--- src/rtl/reg_file_mp_if.sv ---
// rtl/reg_file_mp_if.sv - control, write and multi-port read bus of the register file
interface reg_file_mp_if #(
   parameter int ADDR_W = 4,
   parameter int DATA_W = 8,
   parameter int NRD    = 3
) ();
   logic                    clr;
   logic                    busy;
   logic                    wr_en;
   logic [ADDR_W-1:0]       wr_addr;
   logic [DATA_W-1:0]       wr_data;
   logic                    rd_en;
   logic [NRD*ADDR_W-1:0]   rd_addr;
   logic [NRD*DATA_W-1:0]   rd_data;
   logic                    rd_valid;
   logic                    addr_err;

   modport master (
      output clr, wr_en, wr_addr, wr_data, rd_en, rd_addr,
      input  busy, rd_data, rd_valid, addr_err
   );

   modport slave (
      input  clr, wr_en, wr_addr, wr_data, rd_en, rd_addr,
      output busy, rd_data, rd_valid, addr_err
   );
endinterface

--- src/rtl/reg_file_mp.sv ---
// rtl/reg_file_mp.sv - register file with one write port, NRD registered read ports and a clear sweep
module reg_file_mp #(
   parameter int ADDR_W = 4,
   parameter int DEPTH  = 15,
   parameter int DATA_W = 8,
   parameter int NRD    = 3,
   parameter int BYPASS = 1
) (
   input  logic           clk,
   input  logic           rst_n,
   reg_file_mp_if.slave   bus
);

   typedef enum logic {CLEAR, IDLE} state_t;

   localparam logic [ADDR_W:0]   DEPTH_X = (ADDR_W+1)'(DEPTH);
   localparam logic [ADDR_W-1:0] LAST    = ADDR_W'(DEPTH - 1);

   state_t                  stateQ, stateD;
   logic [ADDR_W-1:0]       ptrQ, ptrD;
   logic [DATA_W-1:0]       mem [DEPTH];
   logic                    memWe;
   logic [ADDR_W-1:0]       memWaddr;
   logic [DATA_W-1:0]       memWdata;
   logic                    wrHit;
   logic                    rdAccept;
   logic                    errD;
   logic [ADDR_W-1:0]       rAddr;
   logic [NRD*DATA_W-1:0]   rdDataD, rdDataQ;
   logic                    rdValidQ;
   logic                    addrErrQ;

   function automatic logic inRange(input logic [ADDR_W-1:0] a);
      return {1'b0, a} < DEPTH_X;
   endfunction

   always_ff @(posedge clk or negedge rst_n) begin
      if (!rst_n) begin
         stateQ   <= CLEAR;
         ptrQ     <= '0;
         rdDataQ  <= '0;
         rdValidQ <= 1'b0;
         addrErrQ <= 1'b0;
      end else begin
         stateQ   <= stateD;
         ptrQ     <= ptrD;
         if (rdAccept)
            rdDataQ <= rdDataD;
         rdValidQ <= rdAccept;
         addrErrQ <= errD;
      end
   end

   // Storage carries no reset; the sweep is what defines its contents.
   always_ff @(posedge clk) begin
      if (memWe)
         mem[memWaddr] <= memWdata;
   end

   always_comb begin
      stateD   = stateQ;
      ptrD     = ptrQ;
      memWe    = 1'b0;
      memWaddr = ptrQ;
      memWdata = '0;
      wrHit    = 1'b0;
      rdAccept = 1'b0;
      errD     = 1'b0;
      rAddr    = '0;
      rdDataD  = '0;

      case (stateQ)
         CLEAR: begin
            memWe = 1'b1;
            ptrD  = ptrQ + 1'b1;
            if (ptrQ == LAST) begin
               stateD = IDLE;
               ptrD   = '0;
            end
         end

         IDLE: begin
            // A clear request drops a same-cycle write but still services the read.
            if (bus.clr) begin
               stateD = CLEAR;
               ptrD   = '0;
            end else if (bus.wr_en) begin
               if (inRange(bus.wr_addr)) begin
                  memWe    = 1'b1;
                  memWaddr = bus.wr_addr;
                  memWdata = bus.wr_data;
                  wrHit    = 1'b1;
               end else begin
                  errD = 1'b1;
               end
            end

            if (bus.rd_en) begin
               rdAccept = 1'b1;
               for (int i = 0; i < NRD; i++) begin
                  rAddr = bus.rd_addr[i*ADDR_W +: ADDR_W];
                  if (!inRange(rAddr)) begin
                     errD = 1'b1;
                     rdDataD[i*DATA_W +: DATA_W] = '0;
                  end else if ((BYPASS != 0) && wrHit && (rAddr == bus.wr_addr)) begin
                     rdDataD[i*DATA_W +: DATA_W] = bus.wr_data;
                  end else begin
                     rdDataD[i*DATA_W +: DATA_W] = mem[rAddr];
                  end
               end
            end
         end

         default: begin
            stateD = CLEAR;
            ptrD   = '0;
         end
      endcase
   end

   assign bus.busy     = (stateQ == CLEAR);
   assign bus.rd_data  = rdDataQ;
   assign bus.rd_valid = rdValidQ;
   assign bus.addr_err = addrErrQ;

endmodule

--- src/flat_wrapper.sv ---
// flat-port wrapper written by rule: the top's interface ports become plain ports
module reg_file_mp_flat 
#(
   parameter int ADDR_W = 4,
   parameter int DEPTH  = 15,
   parameter int DATA_W = 8,
   parameter int NRD    = 3,
   parameter int BYPASS = 1
)
  (clk, rst_n, bus_clr, bus_wr_en, bus_wr_addr, bus_wr_data, bus_rd_en, bus_rd_addr, bus_busy, bus_rd_data, bus_rd_valid, bus_addr_err);
  reg_file_mp_if #(.ADDR_W(ADDR_W), .DATA_W(DATA_W), .NRD(NRD)) bus_i ();
  input  logic clk;
  input  logic rst_n;
  input wire logic [$bits(bus_i.clr)-1:0] bus_clr;
  input wire logic [$bits(bus_i.wr_en)-1:0] bus_wr_en;
  input wire logic [$bits(bus_i.wr_addr)-1:0] bus_wr_addr;
  input wire logic [$bits(bus_i.wr_data)-1:0] bus_wr_data;
  input wire logic [$bits(bus_i.rd_en)-1:0] bus_rd_en;
  input wire logic [$bits(bus_i.rd_addr)-1:0] bus_rd_addr;
  output wire logic [$bits(bus_i.busy)-1:0] bus_busy;
  output wire logic [$bits(bus_i.rd_data)-1:0] bus_rd_data;
  output wire logic [$bits(bus_i.rd_valid)-1:0] bus_rd_valid;
  output wire logic [$bits(bus_i.addr_err)-1:0] bus_addr_err;
  assign bus_i.clr = bus_clr;
  assign bus_i.wr_en = bus_wr_en;
  assign bus_i.wr_addr = bus_wr_addr;
  assign bus_i.wr_data = bus_wr_data;
  assign bus_i.rd_en = bus_rd_en;
  assign bus_i.rd_addr = bus_rd_addr;
  assign bus_busy = bus_i.busy;
  assign bus_rd_data = bus_i.rd_data;
  assign bus_rd_valid = bus_i.rd_valid;
  assign bus_addr_err = bus_i.addr_err;
  reg_file_mp #(.ADDR_W(ADDR_W), .DEPTH(DEPTH), .DATA_W(DATA_W), .NRD(NRD), .BYPASS(BYPASS)) u_core (.clk(clk), .rst_n(rst_n), .bus(bus_i));
endmodule
--- config.mk ---
export PLATFORM = ihp-sg13g2
export DESIGN_NAME = reg_file_mp_flat
export DESIGN_NICKNAME = d
export VERILOG_FILES = /design/src/rtl/reg_file_mp_if.sv /design/src/rtl/reg_file_mp.sv /design/src/flat_wrapper.sv
export SDC_FILE = /design/constraint.sdc
export NUM_CORES = 1
export LEC_CHECK = 0
export ABC_CLOCK_PERIOD_IN_PS = 2150
export BUFFER_PORTS_ARGS = -buffer_cell sg13g2_buf_4
export CAP_MARGIN = 20
export CORE_MARGIN = 25
export CORE_UTILIZATION = 55
export CTS_CLUSTER_SIZE = 4
export DETAILED_ROUTE_END_ITERATION = 10
export GPL_TIMING_DRIVEN = 0
export HOLD_SLACK_MARGIN = 0.03
export MAX_ROUTING_LAYER = Metal4
export PLACE_DENSITY = 0.71
export SLEW_MARGIN = 20
export SYNTH_ARGS = -nofsm -noshare
export SYNTH_HDL_FRONTEND = slang
export SYNTH_SLANG_ARGS = --single-unit
--- constraint.sdc ---
create_clock -name clk -period 2.15 [get_ports clk]
set_input_delay 0.215 -clock clk [delete_from_list [all_inputs] [get_ports clk]]
set_output_delay 0.215 -clock clk [all_outputs]
set_load 0.1 [all_outputs]
==> impl_metrics.prom, run 1 <==
# TYPE chip_impl_metric gauge
chip_impl_metric{name="power_per_cell_area",unit="nW/um2"} 462.3
chip_impl_info{name="rsz0062_at_grt",value="false"} 1
chip_impl_metric{name="mappedNetlistArea",unit="um2"} 17310
chip_impl_metric{name="area_of_the_die",unit="um2"} 51710
chip_impl_metric{name="worstPathArrival",unit="ns"} 2.23
chip_impl_metric{name="report.final.hold_viol_count",unit=""} 0
chip_impl_metric{name="detailedRoute.firstPassIterationCount",unit=""} 5
chip_impl_metric{name="min_period_over_period",unit=""} 0.9200
chip_impl_metric{name="yosys_warnings",unit=""} 1
chip_impl_metric{name="number_of_synthesized_register_bits",unit=""} 151
chip_impl_metric{name="metal3RoutedLength",unit="um"} 19460
chip_impl_metric{name="tapCellCount",unit=""} 0
chip_impl_info{name="outcome",value="finished, violations left"} 1
chip_impl_metric{name="routed_wl",unit="um"} 42760
chip_impl_info{name="cts_tree",value="done"} 1
chip_impl_metric{name="worstPathRequired",unit="ns"} 2.40
chip_impl_metric{name="synthToLayoutAreaGrowth",unit="%"} 20.20
chip_impl_metric{name="numCtsBuffers",unit=""} 49
chip_impl_metric{name="initial_core_util",unit=""} 0.5636
chip_impl_metric{name="design.portCount",unit=""} 56
chip_impl_metric{name="worst_path_largest_cell_delay",unit="ns"} 0.28
chip_impl_metric{name="vias_in_the_first_global_route",unit=""} 7621
chip_impl_info{name="crit_family",value="buffers and inverters"} 1
chip_impl_metric{name="clock_slew_seen_by_the_registers_of_the_worst_setup_and_hold_paths",unit="ns"} 0.02
chip_impl_metric{name="setup_viol_count_final",unit=""} 0
chip_impl_metric{name="gp_congestion",unit=""} 0.6630
chip_impl_metric{name="postCtsSetupBuffers",unit=""} 0
chip_impl_info{name="setup.worst_path.class",value="input pin to flip-flop"} 1
chip_impl_metric{name="htree_levels",unit=""} 5
chip_impl_metric{name="dp_cells",unit=""} 1013
chip_impl_metric{name="period_needed",unit="ns"} 1.978
chip_impl_info{name="final_common_cell",value="sg13g2_mux2_1"} 1
chip_impl_metric{name="die_y",unit="um"} 227.4
chip_impl_metric{name="wl_metal4",unit="um"} 2765
chip_impl_metric{name="drt-metal2-wl",unit="um"} 20530
chip_impl_metric{name="antenna_found_initial",unit=""} 0
chip_impl_metric{name="cellLeakagePower",unit="nW"} 768.6
chip_impl_metric{name="grt-ovfl-total",unit=""} 0
chip_impl_metric{name="power.total",unit="mW"} 9.619
chip_impl_metric{name="ys_types",unit=""} 34
chip_impl_info{name="synth.area.top_cells",value="sg13g2_dfrbpq_1 43%, sg13g2_mux2_1 19%, sg13g2_mux4_1 16%"} 1
chip_impl_info{name="most_used_cells_in_the_layout_excluding_fill_and_tap_cells",value="177 x sg13g2_mux2_1, 151 x sg13g2_dfrbpq_1, 120 x sg13g2_tiehi"} 1
chip_impl_metric{name="die_x",unit="um"} 227.4
chip_impl_metric{name="clkLatencyLatePin",unit="ns"} 0.38
chip_impl_info{name="cp_cell_sequence",value="buf_8, buf_1, and4_1, buf_8, buf_1, nand3b_1, buf_4, buf_16, buf_1, nor2_2, buf_2, buf_1, mux2_1"} 1
chip_impl_metric{name="synth_top_cell_area_share",unit=""} 0.4274
chip_impl_info{name="worst_hold_path_type",value="input pin to flip-flop"} 1
chip_impl_info{name="worstSetupEndpointType",value="flip-flop"} 1
chip_impl_metric{name="path_buf_inv",unit=""} 9
chip_impl_metric{name="cap_viol_max_count",unit=""} 0
chip_impl_metric{name="final_core_utilization",unit=""} 0.6774
chip_impl_info{name="violated_checks",value="max-fanout violations"} 1
chip_impl_metric{name="slew-limit-headroom",unit=""} 0.8153
chip_impl_metric{name="placement.io_buffers",unit=""} 40
chip_impl_metric{name="post-dp-hpwl",unit="um"} 33120
chip_impl_metric{name="grt_start_max_net_pins",unit=""} 17
chip_impl_info{name="critical-path-top-cell-by-count",value="sg13g2_buf_1"} 1
chip_impl_metric{name="largest_vdd_supply_drop",unit="mV"} 7.377
chip_impl_metric{name="path_max_fanout",unit=""} 8
chip_impl_metric{name="fanout_violations",unit=""} 1
chip_impl_info{name="crit_path_top_delay_cell",value="sg13g2_nor2_2"} 1
chip_impl_info{name="post_synthesis_cell_type_with_the_largest_combined_area",value="sg13g2_dfrbpq_1"} 1
chip_impl_metric{name="nets",unit=""} 1100
chip_impl_metric{name="grtUsageTotal",unit=""} 0.1520
chip_impl_metric{name="viasPerCell",unit=""} 6.950
chip_impl_metric{name="fp-row-count",unit=""} 46
chip_impl_metric{name="timing.fmax",unit="MHz"} 505.5
chip_impl_metric{name="clock_path_buffers",unit=""} 3
chip_impl_metric{name="design.core.area",unit="um2"} 30710
chip_impl_metric{name="route.detailed.drc",unit=""} 0
chip_impl_metric{name="ant_nets",unit=""} 0
chip_impl_metric{name="syn_area_per_cell",unit="um2"} 21.61
chip_impl_info{name="worst_setup_path_start_kind",value="input pin"} 1
chip_impl_info{name="cts_root_buffer",value="sg13g2_buf_8"} 1
chip_impl_metric{name="postSynthCellCount",unit=""} 801
chip_impl_metric{name="maxSlewViolCount",unit=""} 0
chip_impl_metric{name="worst_slew_pin_slew",unit="ns"} 0.4631
chip_impl_metric{name="count_of_vias_placed_by_the_detailed_router",unit=""} 7492
chip_impl_metric{name="detailedRoute.firstIterationViolations",unit=""} 542
chip_impl_metric{name="synth_sequential_area_ratio",unit=""} 0.4274
chip_impl_metric{name="post_drt_wl_per_cell",unit="um"} 39.66
chip_impl_metric{name="grt_first_pass_wirelength",unit="um"} 61420
chip_impl_metric{name="stdcell_count",unit=""} 1078
chip_impl_metric{name="holdWs",unit="ns"} 0.07651
chip_impl_metric{name="clock-sinks",unit=""} 151
chip_impl_metric{name="tns",unit="ns"} 0
chip_impl_metric{name="drive_above_1_share",unit=""} 0.1484
chip_impl_metric{name="finalClockSkew",unit="ns"} 0.01289
chip_impl_info{name="postSynth.topFlopCell",value="sg13g2_dfrbpq_1"} 1
chip_impl_metric{name="cts_repair_resize_count",unit=""} 0
chip_impl_metric{name="antenna_cells_inserted",unit=""} 0
-- tightest hold or removal path, cell delays in order --
cell and delay (ns):
sg13g2_buf_4 0.07, sg13g2_a22oi_1 0.06, sg13g2_o21ai_1 0.06
-- timing repair --
item	CTS	global route
hold buffers	3	4
setup endpoints to repair	0	0
endpoints found under the hold margin	3	5
-- cell type report --
class                      instances  area, um2
tie                              120      870.9
clock buffer                      49       1504
clock inverter                     9      48.99
sequential                       151       7397
multi-input combinational        544       8791
inverter                          21      117.9
timing repair buffer             100       1080
buffer                            84      996.1
fill                            1392       9908
-- through the flow --
stage          setup WS (ns)  area (um2)
2_1_floorplan         0.7956       18170
3_3_place_gp          0.5609       18750
3_5_place_dp         -0.2031       19140
4_1_cts               0.1879       20740
5_1_grt              0.06735       20810
6_report              0.1719       20810
-- cell usage after synthesis, drive strengths merged, types with 4 or more instances --
master,number
nand4,7
nor2b,25
nor4,5
or2,8
nand3,6
buf,84
mux4,72
mux2,177
a21o,6
xnor2,4
and2,4
a221oi,7
inv,21
nor3,10
nor2,33
nand2,30
nand2b,20
xor2,8
a22oi,23
a21oi,46
o21ai,48
dfrbpq,151
-- logic make-up after synthesis --
family	Yosys count	share of synthesized area
xor+xnor	12	0.01006
simple gates	153	0.07946
compound gates	130	0.07427
buf+inv	105	0.06436
other cells	1	0.0004193
mux	249	0.3440
flops	151	0.4274
-- flip-flops by register name, indices dropped and copies added, names as in the netlist --
register	flops
u_core.bus.rd_data	24
u_core.mem	120
u_core.bus.rd_valid	1
u_core.stateQ	1
u_core.bus.addr_err	1
u_core.ptrQ	4
-- layer usage --
metal | global-route usage | vias to the layer above | share of wire
Metal1 | - | 3587 | -
Metal2 | 0.2621 | 3652 | 0.48
Metal3 | 0.1782 | 253 | 0.46
Metal4 | 0.008326 | 0 | 0.065
Metal5 | - | - | 0
-- power by group --
group | internal [mW] | total [mW] | switching [mW]
logic | 0.914 | 2.09 | 1.18
registers | 4.18 | 4.30 | 0.126
clock network | 2.22 | 3.22 | 1.00
-- final timing paths --
| check | from | endpoint | slack (ns) | depth (start not counted) |
|---|---|---|---|---|
| max | bus_wr_addr[2] | u_core.mem[2][4] | 0.17 | 13 |
| min | bus_wr_data[7] | u_core.bus.rd_data[23] | 0.08 | 3 |
| max reg2reg | u_core.stateQ | u_core.mem[2][4] | 0.44 | 9 |
| min reg2reg | u_core.bus.rd_data[9] | u_core.bus.rd_data[9] | 0.32 | 2 |
| max in group asynchronous | rst_n | u_core.stateQ | 1.54 | 3 |
| min in group asynchronous | rst_n | u_core.bus.rd_data[6] | 0.27 | 2 |
(Power assumes the default switching activity.)
==> run 2, diff against run 1 <==
--- a/config.mk
+++ b/config.mk
@@ -5,6 +5,7 @@
 export SDC_FILE = /design/constraint.sdc
 export NUM_CORES = 1
 export LEC_CHECK = 0
+export ABC_AREA = 1
 export ABC_CLOCK_PERIOD_IN_PS = 2150
 export BUFFER_PORTS_ARGS = -buffer_cell sg13g2_buf_4
 export CAP_MARGIN = 20
@@ -15,8 +16,8 @@
 export GPL_TIMING_DRIVEN = 0
 export HOLD_SLACK_MARGIN = 0.03
 export MAX_ROUTING_LAYER = Metal4
-export PLACE_DENSITY = 0.71
-export SLEW_MARGIN = 20
+export PLACE_DENSITY = 0.7
+export SLEW_MARGIN = 30
 export SYNTH_ARGS = -nofsm -noshare
 export SYNTH_HDL_FRONTEND = slang
 export SYNTH_SLANG_ARGS = --single-unit
==> run 2 against run 1 <==
Hold slack got worse by 0.0058 ns; setup slack got worse by 0.015 ns; the run still ends with max-fanout violations unresolved; routed wire length rose by 44%; global-route usage rose by 4.2 points; maximum frequency fell by 0.75%; utilization fell by 0.37 points; critical path depth rose by 5; first-iteration DRC count rose by 130%; sequential share of layout area fell by 4.0 points; critical path type unchanged; cell area rose by 13%.
==> impl_metrics.prom, run 2 <==
# TYPE chip_impl_metric gauge
chip_impl_metric{name="mappedNetlistArea",unit="um2"} 19560
chip_impl_metric{name="placement.io_buffers",unit=""} 41
chip_impl_info{name="r2r_start",value="u_core.stateQ"} 1
chip_impl_metric{name="setup_viol_count_final",unit=""} 0
chip_impl_metric{name="cellLeakagePower",unit="nW"} 838.9
chip_impl_metric{name="tapCellCount",unit=""} 0
chip_impl_metric{name="syn_area_per_cell",unit="um2"} 12.20
chip_impl_metric{name="antenna_found_initial",unit=""} 0
chip_impl_info{name="max_flop_register",value="u_core.mem"} 1
chip_impl_metric{name="worst_slew_pin_slew",unit="ns"} 0.5677
chip_impl_metric{name="dp_cells",unit=""} 1874
chip_impl_metric{name="clock_path_buffers",unit=""} 3
chip_impl_metric{name="grt_first_pass_wirelength",unit="um"} 89560
chip_impl_info{name="hp-start",value="bus_clr"} 1
chip_impl_info{name="post-synth-top-count-cell",value="sg13g2_nand2_1"} 1
chip_impl_metric{name="fp-row-count",unit=""} 49
chip_impl_metric{name="cap_viol_max_count",unit=""} 0
chip_impl_metric{name="area_of_the_die",unit="um2"} 56920
chip_impl_metric{name="dpl_cell_area",unit="um2"} 21820
chip_impl_metric{name="largest_reg_flops",unit=""} 120
chip_impl_metric{name="period_needed",unit="ns"} 1.993
chip_impl_metric{name="clkLatencyLatePin",unit="ns"} 0.38
chip_impl_metric{name="clock-sinks",unit=""} 151
chip_impl_metric{name="vias_in_the_first_global_route",unit=""} 11810
chip_impl_metric{name="htree_levels",unit=""} 5
chip_impl_metric{name="maxSlewViolCount",unit=""} 0
chip_impl_metric{name="layout.area.seq",unit="um2"} 7397
chip_impl_metric{name="gp_congestion",unit=""} 0.7691
chip_impl_metric{name="postSynthCellCount",unit=""} 1603
chip_impl_info{name="synth_common_cells",value="599 x sg13g2_nand2_1, 222 x sg13g2_nand3_1, 151 x sg13g2_dfrbpq_1"} 1
chip_impl_info{name="worst_setup_path_start_kind",value="input pin"} 1
chip_impl_info{name="rsz0062_at_grt",value="false"} 1
chip_impl_metric{name="path_max_fanout",unit=""} 8
chip_impl_metric{name="multi_input_area",unit="um2"} 10140
chip_impl_metric{name="fillCellCount",unit=""} 1851
chip_impl_info{name="critical_path_startpoint",value="bus_wr_en"} 1
chip_impl_info{name="cts_root_buffer",value="sg13g2_buf_8"} 1
chip_impl_metric{name="detailedRoute.firstIterationViolations",unit=""} 1247
chip_impl_metric{name="post-dp-hpwl",unit="um"} 49460
chip_impl_info{name="post_synthesis_cell_type_with_the_largest_combined_area",value="sg13g2_dfrbpq_1"} 1
chip_impl_metric{name="worstPathArrival",unit="ns"} 2.24
chip_impl_metric{name="largest_vdd_supply_drop",unit="mV"} 15.13
chip_impl_metric{name="route.detailed.drc",unit=""} 0
chip_impl_info{name="worstSetupEndpointType",value="flip-flop"} 1
chip_impl_metric{name="timing.fmax",unit="MHz"} 501.8
chip_impl_metric{name="drive_above_1_share",unit=""} 0.1003
chip_impl_metric{name="finalClockSkew",unit="ns"} 0.01107
chip_impl_metric{name="min_period_over_period",unit=""} 0.9269
chip_impl_metric{name="nets",unit=""} 1956
chip_impl_metric{name="routed_wl",unit="um"} 61750
chip_impl_info{name="outcome",value="finished, violations left"} 1
chip_impl_metric{name="power_per_cell_area",unit="nW/um2"} 518.6
chip_impl_metric{name="antenna_cells_inserted",unit=""} 0
chip_impl_metric{name="fanout_violations",unit=""} 1
chip_impl_metric{name="die_y",unit="um"} 238.6
chip_impl_metric{name="post_drt_wl_per_cell",unit="um"} 31.93
chip_impl_metric{name="yosys_warnings",unit=""} 1
chip_impl_info{name="worst_hold_path_type",value="input pin to flip-flop"} 1
chip_impl_info{name="setup.worst_path.class",value="input pin to flip-flop"} 1
chip_impl_metric{name="grt_start_max_net_pins",unit=""} 17
chip_impl_info{name="cts_tree",value="done"} 1
chip_impl_metric{name="initial_core_util",unit=""} 0.5627
chip_impl_info{name="synth.area.top_cells",value="sg13g2_dfrbpq_1 38%, sg13g2_nand2_1 22%, sg13g2_nand3_1 10%"} 1
chip_impl_metric{name="clock_slew_seen_by_the_registers_of_the_worst_setup_and_hold_paths",unit="ns"} 0.03
chip_impl_metric{name="design.core.area",unit="um2"} 34760
chip_impl_metric{name="count_of_vias_placed_by_the_detailed_router",unit=""} 12290
chip_impl_metric{name="stdcell_count",unit=""} 1934
chip_impl_metric{name="synth_sequential_area_ratio",unit=""} 0.3782
chip_impl_metric{name="holdWs",unit="ns"} 0.07073
chip_impl_metric{name="die_x",unit="um"} 238.6
chip_impl_metric{name="postCtsSetupBuffers",unit=""} 0
chip_impl_metric{name="slew-limit-headroom",unit=""} 0.7736
chip_impl_metric{name="final_design_instance_area_without_fill",unit="um2"} 23420
chip_impl_metric{name="viasPerCell",unit=""} 6.356
chip_impl_info{name="postSynth.topFlopCell",value="sg13g2_dfrbpq_1"} 1
chip_impl_metric{name="numCtsBuffers",unit=""} 49
chip_impl_metric{name="ant_nets",unit=""} 0
chip_impl_info{name="final_common_cell",value="sg13g2_nand2_1"} 1
chip_impl_metric{name="preCtsSetupSlack",unit="ns"} -0.4495
chip_impl_metric{name="grt-ovfl-total",unit=""} 0
chip_impl_info{name="violated_checks",value="max-fanout violations"} 1
chip_impl_metric{name="power.total",unit="mW"} 12.14
chip_impl_metric{name="grtUsageTotal",unit=""} 0.1936
chip_impl_info{name="most_used_cells_in_the_layout_excluding_fill_and_tap_cells",value="599 x sg13g2_nand2_1, 222 x sg13g2_nand3_1, 159 x sg13g2_buf_1"} 1
chip_impl_metric{name="number_of_synthesized_register_bits",unit=""} 151
chip_impl_metric{name="design.portCount",unit=""} 56
chip_impl_metric{name="report.final.hold_viol_count",unit=""} 0
chip_impl_metric{name="synth_top_cell_area_share",unit=""} 0.3782
chip_impl_metric{name="synthToLayoutAreaGrowth",unit="%"} 19.73
chip_impl_metric{name="ys_types",unit=""} 26
chip_impl_metric{name="worstPathRequired",unit="ns"} 2.40
chip_impl_metric{name="final.setup.worst_slack",unit="ns"} 0.1571
chip_impl_metric{name="detailedRoute.firstPassIterationCount",unit=""} 5
## run 2: cells by family after synthesis
logic type	Yosys count	share of synthesized area
simple gates	990	0.4008
compound gates	229	0.1079
buf+inv	219	0.1031
flops	151	0.3782
xor+xnor	13	0.009648
other cells	1	0.0003711
## run 2: cell type report
cell class | instances | area share
plain buffers | 114 | 0.06152
clock buffers | 49 | 0.06423
clock inverters | 9 | 0.002092
inverters | 105 | 0.02456
multi-input cells | 1232 | 0.4329
flip-flops and latches | 151 | 0.3159
tie cells | 120 | 0.03719
repair buffers | 154 | 0.06159
## run 2: metrics by stage
stage	setup TNS (ns)	utilization
after floorplan	0	-
after global placement	0	0.6046
after detailed placement	-26.12	0.6278
after CTS	0	0.6735
after global routing	0	0.6737
final	0	0.6737
## run 2: path summary, 6_finish.rpt
check / to / slack (ns) / cells past startpoint
min in group asynchronous: u_core.bus.rd_data[18] / 0.40 / 2
max in group asynchronous: u_core.bus.rd_data[20] / 1.19 / 4
min reg2reg: u_core.mem[2][4] / 0.29 / 2
max: u_core.mem[14][6] / 0.16 / 18
min: u_core.bus.addr_err / 0.07 / 4
max reg2reg: u_core.mem[5][1] / 0.24 / 11
## run 2: metal layers
layer / vias to the layer above / routed length, um / GRT usage
Metal1: 5833 / - / -
Metal2: 5570 / 24960 / 0.3113
Metal3: 889 / 29300 / 0.2371
Metal4: 0 / 7484 / 0.02084
Metal5: - / 0 / -
## run 2: critical path, stage by stage
cell and delay (ns):
sg13g2_buf_4 0.07, sg13g2_inv_2 0.02, sg13g2_nor2_2 0.05, sg13g2_nor2b_2 0.12, sg13g2_buf_8 0.08, sg13g2_buf_1 0.16, sg13g2_nand2_2 0.13, sg13g2_buf_8 0.11
sg13g2_buf_1 0.19, sg13g2_nand2_2 0.05, sg13g2_nand3_1 0.13, sg13g2_nor2b_2 0.09, sg13g2_buf_8 0.09, sg13g2_buf_2 0.21, sg13g2_buf_8 0.13, sg13g2_buf_1 0.20
sg13g2_nand3_1 0.13, sg13g2_nand2_1 0.06
## run 2: timing repair
item / 4_1_cts / 5_1_grt
setup endpoints to repair: 19 / 9
hold endpoints to repair: 2 / 0
gates resized for setup: 2 / 3
hold buffers: 2 / 0
## run 2: where the power goes
part | switching (mW) | internal (mW)
clock | 1.06 | 2.22
combinational | 2.71 | 1.37
sequential | 0.280 | 4.51
total | 4.05 | 8.10
==> run 3, diff against run 2 <==
--- a/config.mk
+++ b/config.mk
@@ -9,6 +9,7 @@
 export ABC_CLOCK_PERIOD_IN_PS = 2150
 export BUFFER_PORTS_ARGS = -buffer_cell sg13g2_buf_4
 export CAP_MARGIN = 20
+export CORE_ASPECT_RATIO = 1.1
 export CORE_MARGIN = 25
 export CORE_UTILIZATION = 55
 export CTS_CLUSTER_SIZE = 4
==> run 3 against run 2 <==
Global-route usage is 0.47 points higher; sequential share of layout area hardly changed; clock skew is 0.0038 ns lower; die area hardly changed; the run still ends with max-fanout violations unresolved; clock power hardly changed; clock-buffer cell count stayed put.
==> impl_metrics.prom, run 3 (same netlist as run 2, synthesis figures left out) <==
# TYPE chip_impl_metric gauge
chip_impl_metric{name="tapCellCount",unit=""} 0
chip_impl_metric{name="gp_congestion",unit=""} 0.8030
chip_impl_metric{name="worstPathRequired",unit="ns"} 2.40
chip_impl_info{name="worst_hold_path_type",value="input pin to flip-flop"} 1
chip_impl_metric{name="period_needed",unit="ns"} 2.045
chip_impl_metric{name="cap_viol_max_count",unit=""} 0
chip_impl_metric{name="htree_levels",unit=""} 5
chip_impl_metric{name="r2r_cells",unit=""} 11
chip_impl_info{name="worst_setup_path_start_kind",value="input pin"} 1
chip_impl_metric{name="clkLatencyLatePin",unit="ns"} 0.37
chip_impl_metric{name="routed_wl",unit="um"} 62170
chip_impl_metric{name="vias_in_the_first_global_route",unit=""} 11810
chip_impl_metric{name="clock-sinks",unit=""} 151
chip_impl_metric{name="power.total",unit="mW"} 12.12
chip_impl_info{name="hp-start",value="bus_clr"} 1
chip_impl_metric{name="design.portCount",unit=""} 56
chip_impl_metric{name="worstPathArrival",unit="ns"} 2.29
chip_impl_metric{name="grtUsageTotal",unit=""} 0.1983
chip_impl_metric{name="grt_first_pass_wirelength",unit="um"} 90590
chip_impl_metric{name="die_x",unit="um"} 229.8
chip_impl_metric{name="initial_core_util",unit=""} 0.5667
chip_impl_info{name="cts_root_buffer",value="sg13g2_buf_8"} 1
chip_impl_metric{name="report.final.hold_viol_count",unit=""} 0
chip_impl_metric{name="synthToLayoutAreaGrowth",unit="%"} 19.66
chip_impl_metric{name="antenna_cells_inserted",unit=""} 0
chip_impl_metric{name="fillCellCount",unit=""} 1855
chip_impl_info{name="r2r_start",value="u_core.stateQ"} 1
chip_impl_info{name="critical_path_startpoint",value="bus_wr_en"} 1
chip_impl_metric{name="design.core.area",unit="um2"} 34520
chip_impl_metric{name="count_of_vias_placed_by_the_detailed_router",unit=""} 12520
chip_impl_metric{name="maxSlewViolCount",unit=""} 0
chip_impl_metric{name="drt-metal2-wl",unit="um"} 25430
chip_impl_metric{name="number_of_cells_traversed_by_the_worst_hold_path",unit=""} 4
chip_impl_metric{name="ant_nets",unit=""} 0
chip_impl_info{name="cts_tree",value="done"} 1
chip_impl_info{name="hold-path-endpoint",value="u_core.bus.addr_err"} 1
chip_impl_metric{name="finalClockSkew",unit="ns"} 0.007275
chip_impl_metric{name="setup_viol_count_final",unit=""} 0
chip_impl_metric{name="holdWs",unit="ns"} 0.07365
chip_impl_metric{name="post-dp-hpwl",unit="um"} 50340
chip_impl_info{name="setup.worst_path.class",value="input pin to flip-flop"} 1
chip_impl_metric{name="drive_above_1_share",unit=""} 0.09876
chip_impl_info{name="max_flop_register",value="u_core.mem"} 1
chip_impl_info{name="worstSetupEndpointType",value="flip-flop"} 1
chip_impl_metric{name="placement.io_buffers",unit=""} 41
chip_impl_metric{name="post_drt_wl_per_cell",unit="um"} 32.14
chip_impl_metric{name="grt-ovfl-total",unit=""} 0
chip_impl_metric{name="detailedRoute.firstIterationViolations",unit=""} 1477
chip_impl_info{name="crit-reg2reg-capture",value="u_core.mem[13][7]"} 1
chip_impl_metric{name="metal3RoutedLength",unit="um"} 28970
chip_impl_metric{name="tns",unit="ns"} 0
chip_impl_info{name="most_used_cells_in_the_layout_excluding_fill_and_tap_cells",value="599 x sg13g2_nand2_1, 222 x sg13g2_nand3_1, 163 x sg13g2_buf_1"} 1
chip_impl_metric{name="largest_vdd_supply_drop",unit="mV"} 12.89
chip_impl_info{name="violated_checks",value="max-fanout violations"} 1
chip_impl_metric{name="wl_metal4",unit="um"} 7775
chip_impl_metric{name="power_per_cell_area",unit="nW/um2"} 518.0
chip_impl_metric{name="die_y",unit="um"} 247.8
chip_impl_metric{name="path_max_fanout",unit=""} 8
chip_impl_info{name="rsz0062_at_grt",value="false"} 1
chip_impl_metric{name="final_core_utilization",unit=""} 0.6781
chip_impl_metric{name="min_period_over_period",unit=""} 0.9511
chip_impl_metric{name="fp-row-count",unit=""} 51
chip_impl_metric{name="viasPerCell",unit=""} 6.475
chip_impl_metric{name="worst_slew_pin_slew",unit="ns"} 0.5136
chip_impl_metric{name="timing.fmax",unit="MHz"} 489.0
chip_impl_metric{name="clock_path_buffers",unit=""} 3
chip_impl_metric{name="fanout_violations",unit=""} 1
chip_impl_metric{name="slew-limit-headroom",unit=""} 0.7952
chip_impl_info{name="outcome",value="finished, violations left"} 1
chip_impl_metric{name="nets",unit=""} 1956
chip_impl_metric{name="cellLeakagePower",unit="nW"} 811.4
chip_impl_metric{name="antenna_found_initial",unit=""} 0
chip_impl_info{name="final_common_cell",value="sg13g2_nand2_1"} 1
chip_impl_metric{name="clock_slew_seen_by_the_registers_of_the_worst_setup_and_hold_paths",unit="ns"} 0.03
chip_impl_metric{name="area_of_the_die",unit="um2"} 56940
chip_impl_metric{name="route.detailed.drc",unit=""} 0
chip_impl_metric{name="grt_start_max_net_pins",unit=""} 17
chip_impl_metric{name="worst-r2r-setup-slack",unit="ns"} 0.18
chip_impl_metric{name="detailedRoute.firstPassIterationCount",unit=""} 5
chip_impl_metric{name="numCtsBuffers",unit=""} 49
chip_impl_metric{name="largest_reg_flops",unit=""} 120
-- run 3: cell count changes in the layout (fill, tap and decap cells not counted) --
cell	delta
sg13g2_buf_1	+4
sg13g2_buf_2	-3
sg13g2_dlygate4sd3_1	-1
-- run 3: what timing repair did --
item,CTS,global route
endpoints found under the hold margin,1,0
setup endpoints to repair,0,8
setup buffers,0,0
gates resized for setup,0,2
hold buffers,1,0
-- run 3: metrics by stage --
stage	worst slack [ns]	area, um2	instances
2_1_floorplan	0.8671	20420	1722
3_3_place_gp	0.3737	21020	1763
3_5_place_dp	-0.2500	21820	1874
4_1_cts	0.1262	23390	1933
5_1_grt	0.0009730	23400	1934
6_report	0.1052	23400	1934
-- run 3: final cells by class --
class / instances / area [um2] / share of cell area
clock buffers: 49 / 1504 / 0.06427
repair buffers: 154 / 1428 / 0.06101
inverters: 105 / 575.2 / 0.02458
clock inverters: 9 / 48.99 / 0.002093
flip-flops and latches: 151 / 7397 / 0.3161
tie cells: 120 / 870.9 / 0.03721
multi-input cells: 1232 / 10140 / 0.4332
plain buffers: 114 / 1441 / 0.06156
-- run 3: worst max-delay path: stages --
cell	delay, ns
sg13g2_buf_4	0.07
sg13g2_inv_2	0.02
sg13g2_nor2_2	0.05
sg13g2_nor2b_2	0.13
sg13g2_buf_8	0.08
sg13g2_buf_1	0.16
sg13g2_nand2_2	0.13
sg13g2_buf_8	0.11
sg13g2_nand2_2	0.03
sg13g2_nand3_1	0.13
sg13g2_nor2b_2	0.09
sg13g2_buf_8	0.09
sg13g2_buf_1	0.32
sg13g2_buf_8	0.17
sg13g2_buf_1	0.22
sg13g2_nand3_1	0.21
sg13g2_nand2_1	0.07
-- run 3: power breakdown --
part	internal (mW)	total, mW	switching (mW)
Sequential	4.51	4.78	0.275
Clock	2.22	3.26	1.05
Combinational	1.36	4.08	2.71
Total	8.09	12.1	4.03
-- run 3: worst max-delay path by stage --
stage | slack (ns) | endpoint
floorplan | 0.87 | u_core.mem[0][1]
global placement | 0.37 | u_core.bus.rd_data[2]
detailed placement | -0.25 | u_core.mem[13][7]
CTS | 0.13 | u_core.mem[13][7]
global route | 0.001 | u_core.mem[13][7]
finish | 0.11 | u_core.mem[13][7]
-- run 3: routing by layer --
| metal | vias up | share of wire | global-route usage |
|---|---|---|---|
| Metal1 | 5824 | - | - |
| Metal5 | - | 0 | - |
| Metal3 | 1011 | 0.47 | 0.2403 |
| Metal4 | 0 | 0.13 | 0.01315 |
| Metal2 | 5687 | 0.41 | 0.3311 |
